## src/rtl/ctrl_seq.sv

```systemverilog
// ctrl_seq: sequenced control unit. It decodes the instruction word into datapath controls
// and runs the program lifecycle (Start/Ack), multi-cycle loads, stalls and instruction
// retirement counting.
// Optional build macro CTRL_SEQ_PERF_CNT_EN adds the active-cycle counter on CycleCount;
// without it CycleCount is tied to zero.
module ctrl_seq #(
  parameter int unsigned IW       = 9,
  parameter int unsigned LOAD_LAT = 1,
  parameter int unsigned CNT_W    = 16
) (
  input  logic             Clk,
  input  logic             Reset,
  input  logic             Start,
  input  logic             Stall,
  input  logic [IW-1:0]    Instruction,
  output logic             PcAdv,
  output logic             Jump,
  output logic             BranchEn,
  output logic             RegWrEn,
  output logic             MemWrEn,
  output logic             LoadInst,
  output logic             RegDst,
  output logic             Ack,
  output logic [1:0]       AInSel,
  output logic [1:0]       BInSel,
  output logic [3:0]       ALUOp,
  output logic [CNT_W-1:0] InstCount,
  output logic [CNT_W-1:0] CycleCount
);

  localparam int unsigned WaitW = 4;
  localparam logic [3:0] OpAdd = 4'b0000;

  typedef enum logic [1:0] {StIdle, StRun, StMemWait, StDone} state_e;

  state_e             r_state;
  logic [WaitW-1:0]   r_wait;
  logic               r_ack;
  logic [CNT_W-1:0]   r_inst_cnt;

  logic [1:0]         w_t;
  logic [3:0]         w_funct;
  logic [IW-7:0]      w_low;
  logic               w_is_ack;
  logic               w_is_load;

  assign w_t       = Instruction[IW-1 -: 2];
  assign w_funct   = Instruction[IW-3 -: 4];
  assign w_low     = Instruction[IW-7:0];
  assign w_is_ack  = (w_t == 2'b10) && (w_funct == 4'b1111) && (&w_low);
  assign w_is_load = (w_t == 2'b10) && (w_funct == 4'b0010);

  // Decode datapath controls from the current state and instruction word.
  always_comb begin
    PcAdv    = 1'b0;
    Jump     = 1'b0;
    BranchEn = 1'b0;
    RegWrEn  = 1'b0;
    MemWrEn  = 1'b0;
    LoadInst = 1'b0;
    RegDst   = 1'b0;
    AInSel   = 2'd0;
    BInSel   = 2'd0;
    ALUOp    = OpAdd;
    unique case (r_state)
      StRun: begin
        if (!Stall && !w_is_ack) begin
          PcAdv = 1'b1;
          if (!w_t[1]) begin
            RegWrEn = 1'b1;
            AInSel  = 2'd2;
          end else if (w_t[0]) begin
            BranchEn = 1'b1;
            Jump     = w_funct[3];
          end else begin
            unique case (w_funct)
              4'b0000, 4'b0001, 4'b0101, 4'b0110, 4'b0111,
              4'b1000, 4'b1001, 4'b1010, 4'b1011, 4'b1100: begin
                RegWrEn = 1'b1;
                AInSel  = 2'd1;
                BInSel  = 2'd1;
                ALUOp   = w_funct;
              end
              4'b0010: begin
                LoadInst = 1'b1;
                // Single-cycle loads write back now; longer ones hold fetch until MEM_WAIT ends.
                if (LOAD_LAT == 1) begin
                  RegWrEn = 1'b1;
                end else begin
                  PcAdv = 1'b0;
                end
              end
              4'b0011: MemWrEn = 1'b1;
              4'b0100: begin
                RegWrEn = 1'b1;
                RegDst  = 1'b1;
                BInSel  = 2'd1;
              end
              default: ;
            endcase
          end
        end
      end
      StMemWait: begin
        LoadInst = 1'b1;
        if (!Stall && (r_wait == WaitW'(1))) begin
          RegWrEn = 1'b1;
          PcAdv   = 1'b1;
        end
      end
      default: ;
    endcase
  end

  // Lifecycle FSM, load wait counter, Ack and retired-instruction counter.
  always_ff @(posedge Clk or posedge Reset) begin
    if (Reset) begin
      r_state    <= StIdle;
      r_wait     <= '0;
      r_ack      <= 1'b0;
      r_inst_cnt <= '0;
    end else begin
      if (PcAdv && (r_inst_cnt != {CNT_W{1'b1}})) begin
        r_inst_cnt <= r_inst_cnt + CNT_W'(1);
      end
      unique case (r_state)
        StIdle, StDone: begin
          if (Start) begin
            r_state    <= StRun;
            r_ack      <= 1'b0;
            r_inst_cnt <= '0;
          end
        end
        StRun: begin
          if (!Stall) begin
            if (w_is_ack) begin
              r_state <= StDone;
              r_ack   <= 1'b1;
            end else if (w_is_load && (LOAD_LAT > 1)) begin
              r_state <= StMemWait;
              r_wait  <= WaitW'(LOAD_LAT - 1);
            end
          end
        end
        StMemWait: begin
          if (!Stall) begin
            if (r_wait > WaitW'(1)) begin
              r_wait <= r_wait - WaitW'(1);
            end else begin
              r_state <= StRun;
            end
          end
        end
        default: r_state <= StIdle;
      endcase
    end
  end

  assign Ack       = r_ack;
  assign InstCount = r_inst_cnt;

`ifdef CTRL_SEQ_PERF_CNT_EN
  logic [CNT_W-1:0] r_cycle_cnt;

  // Active-cycle counter: RUN and MEM_WAIT cycles, stalls included, saturating.
  always_ff @(posedge Clk or posedge Reset) begin
    if (Reset) begin
      r_cycle_cnt <= '0;
    end else if (((r_state == StIdle) || (r_state == StDone)) && Start) begin
      r_cycle_cnt <= '0;
    end else if (((r_state == StRun) || (r_state == StMemWait)) &&
                 (r_cycle_cnt != {CNT_W{1'b1}})) begin
      r_cycle_cnt <= r_cycle_cnt + CNT_W'(1);
    end
  end

  assign CycleCount = r_cycle_cnt;
`else
  assign CycleCount = '0;
`endif

endmodule
```

## config.mk

```make
export PLATFORM = asap7
export DESIGN_NAME = ctrl_seq
export DESIGN_NICKNAME = d
export VERILOG_FILES = /design/src/rtl/ctrl_seq.sv
export SDC_FILE = /design/constraint.sdc
export NUM_CORES = 1
export LEC_CHECK = 0
export BUFFER_PORTS_ARGS = -buffer_cell BUFx3_ASAP7_75t_R
export CAP_MARGIN = 20
export CORE_ASPECT_RATIO = 1.25
export CORE_UTILIZATION = 42
export CORNER = TC
export DETAILED_ROUTE_END_ITERATION = 8
export PLACE_DENSITY = 0.8
export SETUP_SLACK_MARGIN = 5.0
export SLEW_MARGIN = 40
export SYNTH_ARGS = -nofsm -noshare
export SYNTH_HDL_FRONTEND = slang
export SYNTH_SLANG_ARGS = --single-unit
```

## constraint.sdc

```tcl
# times in ps, capacitances in fF
create_clock -name Clk -period 320 [get_ports Clk]
set_input_delay 0 -clock Clk [delete_from_list [all_inputs] [get_ports Clk]]
set_output_delay 0 -clock Clk [all_outputs]
set_load 0.5 [all_outputs]
```

==> run metrics, run 1 <==
outcome=finished clean; CP Launch Type=flip-flop; Final Cell Area=between 30 and 40 um^2; fin nets=between 200 and 300; largest cells by area after synthesis=DFFASRHQNx1 37%, INVx1 6.0%, BUFx2 5.6%, AO21x1 4.9%, NOR2x1 4.5%; Worst Reg-to-Reg Cells=6; Remaining DRCs=0; fmax=about 3200 MHz; worst min path class=in2async; dpl hpwl=between 300 and 400 um; Lkg Pwr=about 27 nW; Gate Count Post-Synth=188; clock latency on the worst-skew pair=49 ps; DR vias=1,903; RSZ-0062 raised after global routing=yes; M2 usage=12.0%; Starting Density=about 44%; M4 usage=2.67%; root buffer cell=BUFx2; Fill cells=roughly 300; most frequent cells after synthesis=32 x INVx1, 23 x DFFASRHQNx1, 18 x BUFx2, 13 x AO21x1, 12 x NOR2x1; global routing M3 resource utilization=between 10% and 20%; final setup violation count=0; core box area=between 50 and 60 um^2; Layout area overhead=35.0%; Die W=between 8 and 9 um; Seq cells post-synth=23; Total Wirelength=a little under 500 um; most common cell in the netlist=INVx1; vias in the first global route=~1,800; asr flop ratio synth=100%; CTS max path bufs=2; critical path class=reg2out; first-pass GRT wire length=between 700 and 800 um; Reg-to-Reg Start=r_wait[2]$_DFFE_PP0P_; share of cells above drive strength 1=40.3%; M3 Wirelength=between 200 and 300 um; final RePlAce weighted congestion=~0.53; Critical Path RT=about 320 ps; Ys Warns=1; Hold Fails Final Rpt=0; CTS clock-pin slew for the worst setup and hold paths=between 30 and 40 ps; Final Critical Period=about 310 ps; placed inst area=about 30 um^2; VDD IR max=about 2.2 mV; Cell Area, Synth=about 23 um^2; DR vias/cell=5.63; Congestion Overflow GR=0; Crit Path Max Fanout=5; overall routing resource usage=6.51%; CP Launch Point=r_state[0]$_DFFE_PP0P_; final worst-path cycle share=approximately 97%; sequential element share of the synthesized area=between 30% and 40%; synthesized area per cell=~0.12 um^2; Routed Antenna Nets=0; Antenna Cells=0; CTS tree=built; number of core rows=30; DRT Pass-1 Iters=2; die height=10.4 um; top cell type's share of synthesized area=between 30% and 40%; Slew Limit Headroom=around 77%; Iteration-0 DRC Markers=15; cell taking the most area after synthesis=DFFASRHQNx1; critical path endpoint category=output port; Pwr per Cell Area=about 9400 nW/um^2; # port buffers=43; Max Cap Viol=0; DR WL/cell=1.44 um; M4 WL=between 40 and 50 um; most used routing layer=M3; Slew Limit Fails=0; CTS sink cnt=23; H-tree Lvls=1; ys flop type=DFFASRHQNx1; DRT M2 WL=161 um; Netlist cell types=33; die area=approximately 90 um^2; IO Count=61; Critical Path AT=310 ps; Setup TNS=0 ps; largest net degree at the start of global routing=22; Max Clock Skew=about 4.6 ps; Worst Tran Pin Value=~74 ps; total CTS buffers=3
## layout make-up
class / instances / area, um^2 / area share, %
Sequential cell: 23 / 8.72 / 27.5
Tie cell: 40 / 1.75 / 5.53
Tap cell: 60 / 1.75 / 5.53
Clock buffer: 4 / 0.423 / 1.34
Timing Repair Buffer: 69 / 6.01 / 19.0
Multi-Input combinational cell: 109 / 11.5 / 36.4
Inverter: 33 / 1.47 / 4.65
## critical path, stage by stage, from the launching register on
cell	delay (ps)
DFFASRHQNx1	69
BUFx3	27
OR3x1	33
BUFx3	23
OR4x2	54
NOR2x1	17
AND2x2	22
BUFx3	16
## worst paths after layout
kind | end | slack [ps]
max in group asynchronous | InstCount[15]$_DFF_PP0_ | 294
hold reg to reg | r_wait[3]$_DFFE_PP0P_ | 56
setup reg to reg | InstCount[14]$_DFF_PP0_ | 17
setup / recovery | ALUOp[2] | 10
hold / removal | r_wait[1]$_DFFE_PP0P_ | 0.9
min in group Clk | InstCount[15]$_DFF_PP0_ | 6
## metal layers
metal	up-vias	share of wire, %
M6	0	0
M2	1003	33
M5	0	4.3
M4	27	10
M3	115	52
M7	-	0
M1	758	-
## flip-flops by register name (all words and copies together) (netlist names)
register	flops
r_wait	4
InstCount	16
r_state	2
Ack	1
## stage by stage
stage	std cells	setup WS [ps]	hold WS (ps)	utilization, %	power [mW]
3_3_place_gp	317	18.9	37.0	55.3	0.246
4_1_cts	332	3.92	0.303	57.8	0.297
6_report	338	10.1	0.873	58.8	0.296
3_5_place_dp	319	13.7	11.3	55.8	0.248
5_1_grt	338	1.61	1.57	58.8	0.308
2_1_floorplan	226	15.0	6.44	-	0.194
## kinds of logic after synthesis
group	count (synthesis)	synth area share, %
other	2	0.373
XOR/XNOR	4	2.74
AO/OA/AOI/OAI	43	20.2
flip-flops	23	37.2
AND/OR/NAND/NOR	62	26.2
buffers and inverters	54	13.3
## cells in the final DEF (no fill, tap or decap), drive strengths merged
| master | count |
|---|---|
| AND2 | 10 |
| OA21 | 9 |
| AO31 | 1 |
| AO21 | 13 |
| NOR2 | 12 |
| OR3 | 6 |
| AOI211 | 2 |
| XNOR2 | 4 |
| TIEHI | 23 |
| OR2 | 1 |
| OR4 | 4 |
| BUF | 73 |
| NAND2 | 4 |
| AOI21 | 7 |
| AND5 | 2 |
| NOR3 | 1 |
| OR5 | 4 |
| AND3 | 11 |
| INV | 33 |
| OA211 | 7 |
| DFFASRHQN | 23 |
| TIELO | 17 |
| AND4 | 3 |
| OAI21 | 2 |
| AO32 | 2 |
| NAND3 | 4 |
## power by group
part	leakage (nW)	switching (mW)	total, mW	internal (mW)
clock network	0.512	0.0257	0.0485	0.0228
registers	4.23	0.0124	0.111	0.0989
logic	21.8	0.0592	0.136	0.0772
## timing repair
item | in CTS | in global routing
setup endpoints to repair | 2 | 1
pin swaps | 0 | 4
hold buffers | 8 | 0
hold endpoints to repair | 38 | 0
setup buffers | 1 | 6
resized for setup | 1 | 1
Note: power is estimated with default switching activity, not from simulation.
==> inputs of run 2 (changes only) <==
--- a/config.mk
+++ b/config.mk
@@ -7,11 +7,13 @@
 export LEC_CHECK = 0
 export BUFFER_PORTS_ARGS = -buffer_cell BUFx3_ASAP7_75t_R
 export CAP_MARGIN = 20
+export CELL_PAD_IN_SITES_DETAIL_PLACEMENT = 1
+export CELL_PAD_IN_SITES_GLOBAL_PLACEMENT = 2
 export CORE_ASPECT_RATIO = 1.25
-export CORE_UTILIZATION = 42
+export CORE_UTILIZATION = 30
 export CORNER = TC
 export DETAILED_ROUTE_END_ITERATION = 8
-export PLACE_DENSITY = 0.8
+export PLACE_DENSITY = 0.89
 export SETUP_SLACK_MARGIN = 5.0
 export SLEW_MARGIN = 40
 export SYNTH_ARGS = -nofsm -noshare
==> run metrics, run 2 (same netlist as run 1, synthesis figures left out) <==
outcome=finished clean; worst-path cell chain=BUFx3, OR3x1, BUFx3, OR4x2, NOR2x1, AND2x2, BUFx3; vias in the first global route=just under 2,000; Seq pwr share=a little under two fifths; CTS clock-pin slew for the worst setup and hold paths=41 ps; critical path endpoint category=output port; Final WS setup=12.1 ps; Iteration-0 DRC Markers=40; Pwr per Cell Area=about 9100 nW/um^2; final RePlAce weighted congestion=0.534; slowest CP cell=DFFASRHQNx1; Fill cells=529; CTS sink cnt=23; Slew Limit Fails=0; number of core rows=36; most frequent cells in the layout=57 x BUFx3, 32 x INVx1, 23 x DFFASRHQNx1, 23 x TIEHIx1, 17 x TIELOx1; final worst-path cycle share=between 90 and 100%; share of cells above drive strength 1=between 30% and 40%; most common cell after layout, fill and taps aside=BUFx3; first-pass GRT wire length=between 900 and 1000 um; Final Critical Period=approximately 300 ps; Max Cap Viol=0; max reg flops=16; Tot Pwr=between 0.2 and 0.3 mW; Slew Limit Headroom=77.7%; CP Launch Type=flip-flop; DR vias=around 1,900; non-filler cells, final=around 350; critical path class=reg2out; Clock Power Share=around 14%; fin nets=~290; Critical Path AT=between 300 and 400 ps; max incr delay on CP=69 ps; Antenna Cells=0; Routed Antenna Nets=0; dpl hpwl=around 460 um; die area=~120 um^2; Comb power frac=between 40% and 50%; root buffer cell=BUFx2; overall routing resource usage=just under 6%; Net Switching=between 0.09 and 0.1 mW; Setup TNS=0 ps; clock latency on the worst-skew pair=between 40 and 50 ps; Worst path top cell family by delay=simple AND/OR/NAND/NOR gates; Congestion Overflow GR=0; DR vias/cell=approximately 5.6; Max Clock Skew=approximately 4.5 ps; Lkg Pwr=25.9 nW; Util after Layout=around two fifths; placed cells=between 300 and 400; placed inst area=30.4 um^2; core box area=roughly 76 um^2; largest net degree at the start of global routing=22; DR WL/cell=around 1.6 um; WP buf/inv=3; Sw Share=34.3%; Min Hold Slack=between 0.6 and 0.7 ps; Total Wirelength=around 550 um; Die W=about 10 um; # port buffers=43; final setup violation count=0; VDD IR max=1.76 mV; Crit Path Max Fanout=5; cell repeated most along the worst path=BUFx3; Setup Slack @ Placement=~15 ps; total CTS buffers=3; Critical Path RT=approximately 320 ps; Starting Density=30.8%; CTS tree=built; worst min path class=in2reg; fmax=approximately 3200 MHz; DRT Pass-1 Iters=3; IO Count=approximately 60; H-tree Lvls=1; Worst Tran Pin Value=around 71 ps; Reg area=between 8 and 9 um^2; Hold Fails Final Rpt=0; P_int=0.190 mW; Layout area overhead=34.8%; Remaining DRCs=0; Final Cell Area=between 30 and 40 um^2; multi-input logic area=roughly 12 um^2; RSZ-0062 raised after global routing=yes; CTS max path bufs=2; die height=roughly 12 um
[run 2: cell types whose count changed in the layout (fill, tap and decap cells not counted)]
cell	previous run	this run
INVx4	0	1
BUFx6f	1	0
BUFx4f	1	2
INVx3	1	0
BUFx10	1	0
BUFx3	59	57
[run 2: worst paths after layout]
check,from,endpoint,slack (ps),cells past startpoint
worst max-delay path,r_state[0]$_DFFE_PP0P_,ALUOp[2],12,7
worst min-delay path,Start,r_state[0]$_DFFE_PP0P_,0.7,5
worst max register to register,InstCount[0]$_DFF_PP0_,InstCount[15]$_DFF_PP0_,14,5
worst min register to register,r_wait[3]$_DFFE_PP0P_,r_wait[3]$_DFFE_PP0P_,56,1
max in group asynchronous,Reset,InstCount[11]$_DFF_PP0_,293,5
min in group asynchronous,Reset,r_state[0]$_DFFE_PP0P_,5,5
[run 2: repair_timing]
item,in CTS,in global routing
setup buffers,1,3
gates resized for setup,1,2
pin swaps,0,2
hold buffers,7,0
endpoints found under the hold margin,37,0
endpoints found under the setup margin,2,2
[run 2: per-layer routing]
| metal | wire length, um | vias to the layer above | GRT usage (%) |
|---|---|---|---|
| M6 | 0 | 0 | 0 |
| M3 | 291 | 98 | 13.4 |
| M2 | 185 | 1069 | 10.7 |
| M4 | 51 | 26 | 2.62 |
| M7 | 0 | - | 0 |
| M5 | 21 | 0 | 1.64 |
| M1 | - | 752 | - |
[run 2: final cells by class]
| class | count | share of cell area [%] |
|---|---|---|
| multi-input cells | 109 | 36.5 |
| inverters | 33 | 4.70 |
| well taps | 72 | 6.64 |
| flip-flops and latches | 23 | 27.6 |
| clock buffers | 4 | 0.923 |
| tie cells | 40 | 5.54 |
| repair buffers | 66 | 18.1 |
[run 2: worst reg2reg max path, stage delays in order, from the launching register on]
cell and delay (ps):
DFFASRHQNx1 76, OR4x2 55, OR4x2 59, BUFx3 30, OR5x1 53, AOI21x1 15
[run 2: power groups by stage]
stage / clock, mW / combinational, mW / sequential, mW
3_5_place_dp: 0 / 0.138 / 0.114
2_1_floorplan: 0 / 0.0761 / 0.118
6_report: 0.0389 / 0.139 / 0.111
3_3_place_gp: 0 / 0.137 / 0.114
4_1_cts: 0.0390 / 0.140 / 0.111
5_1_grt: 0.0417 / 0.148 / 0.112
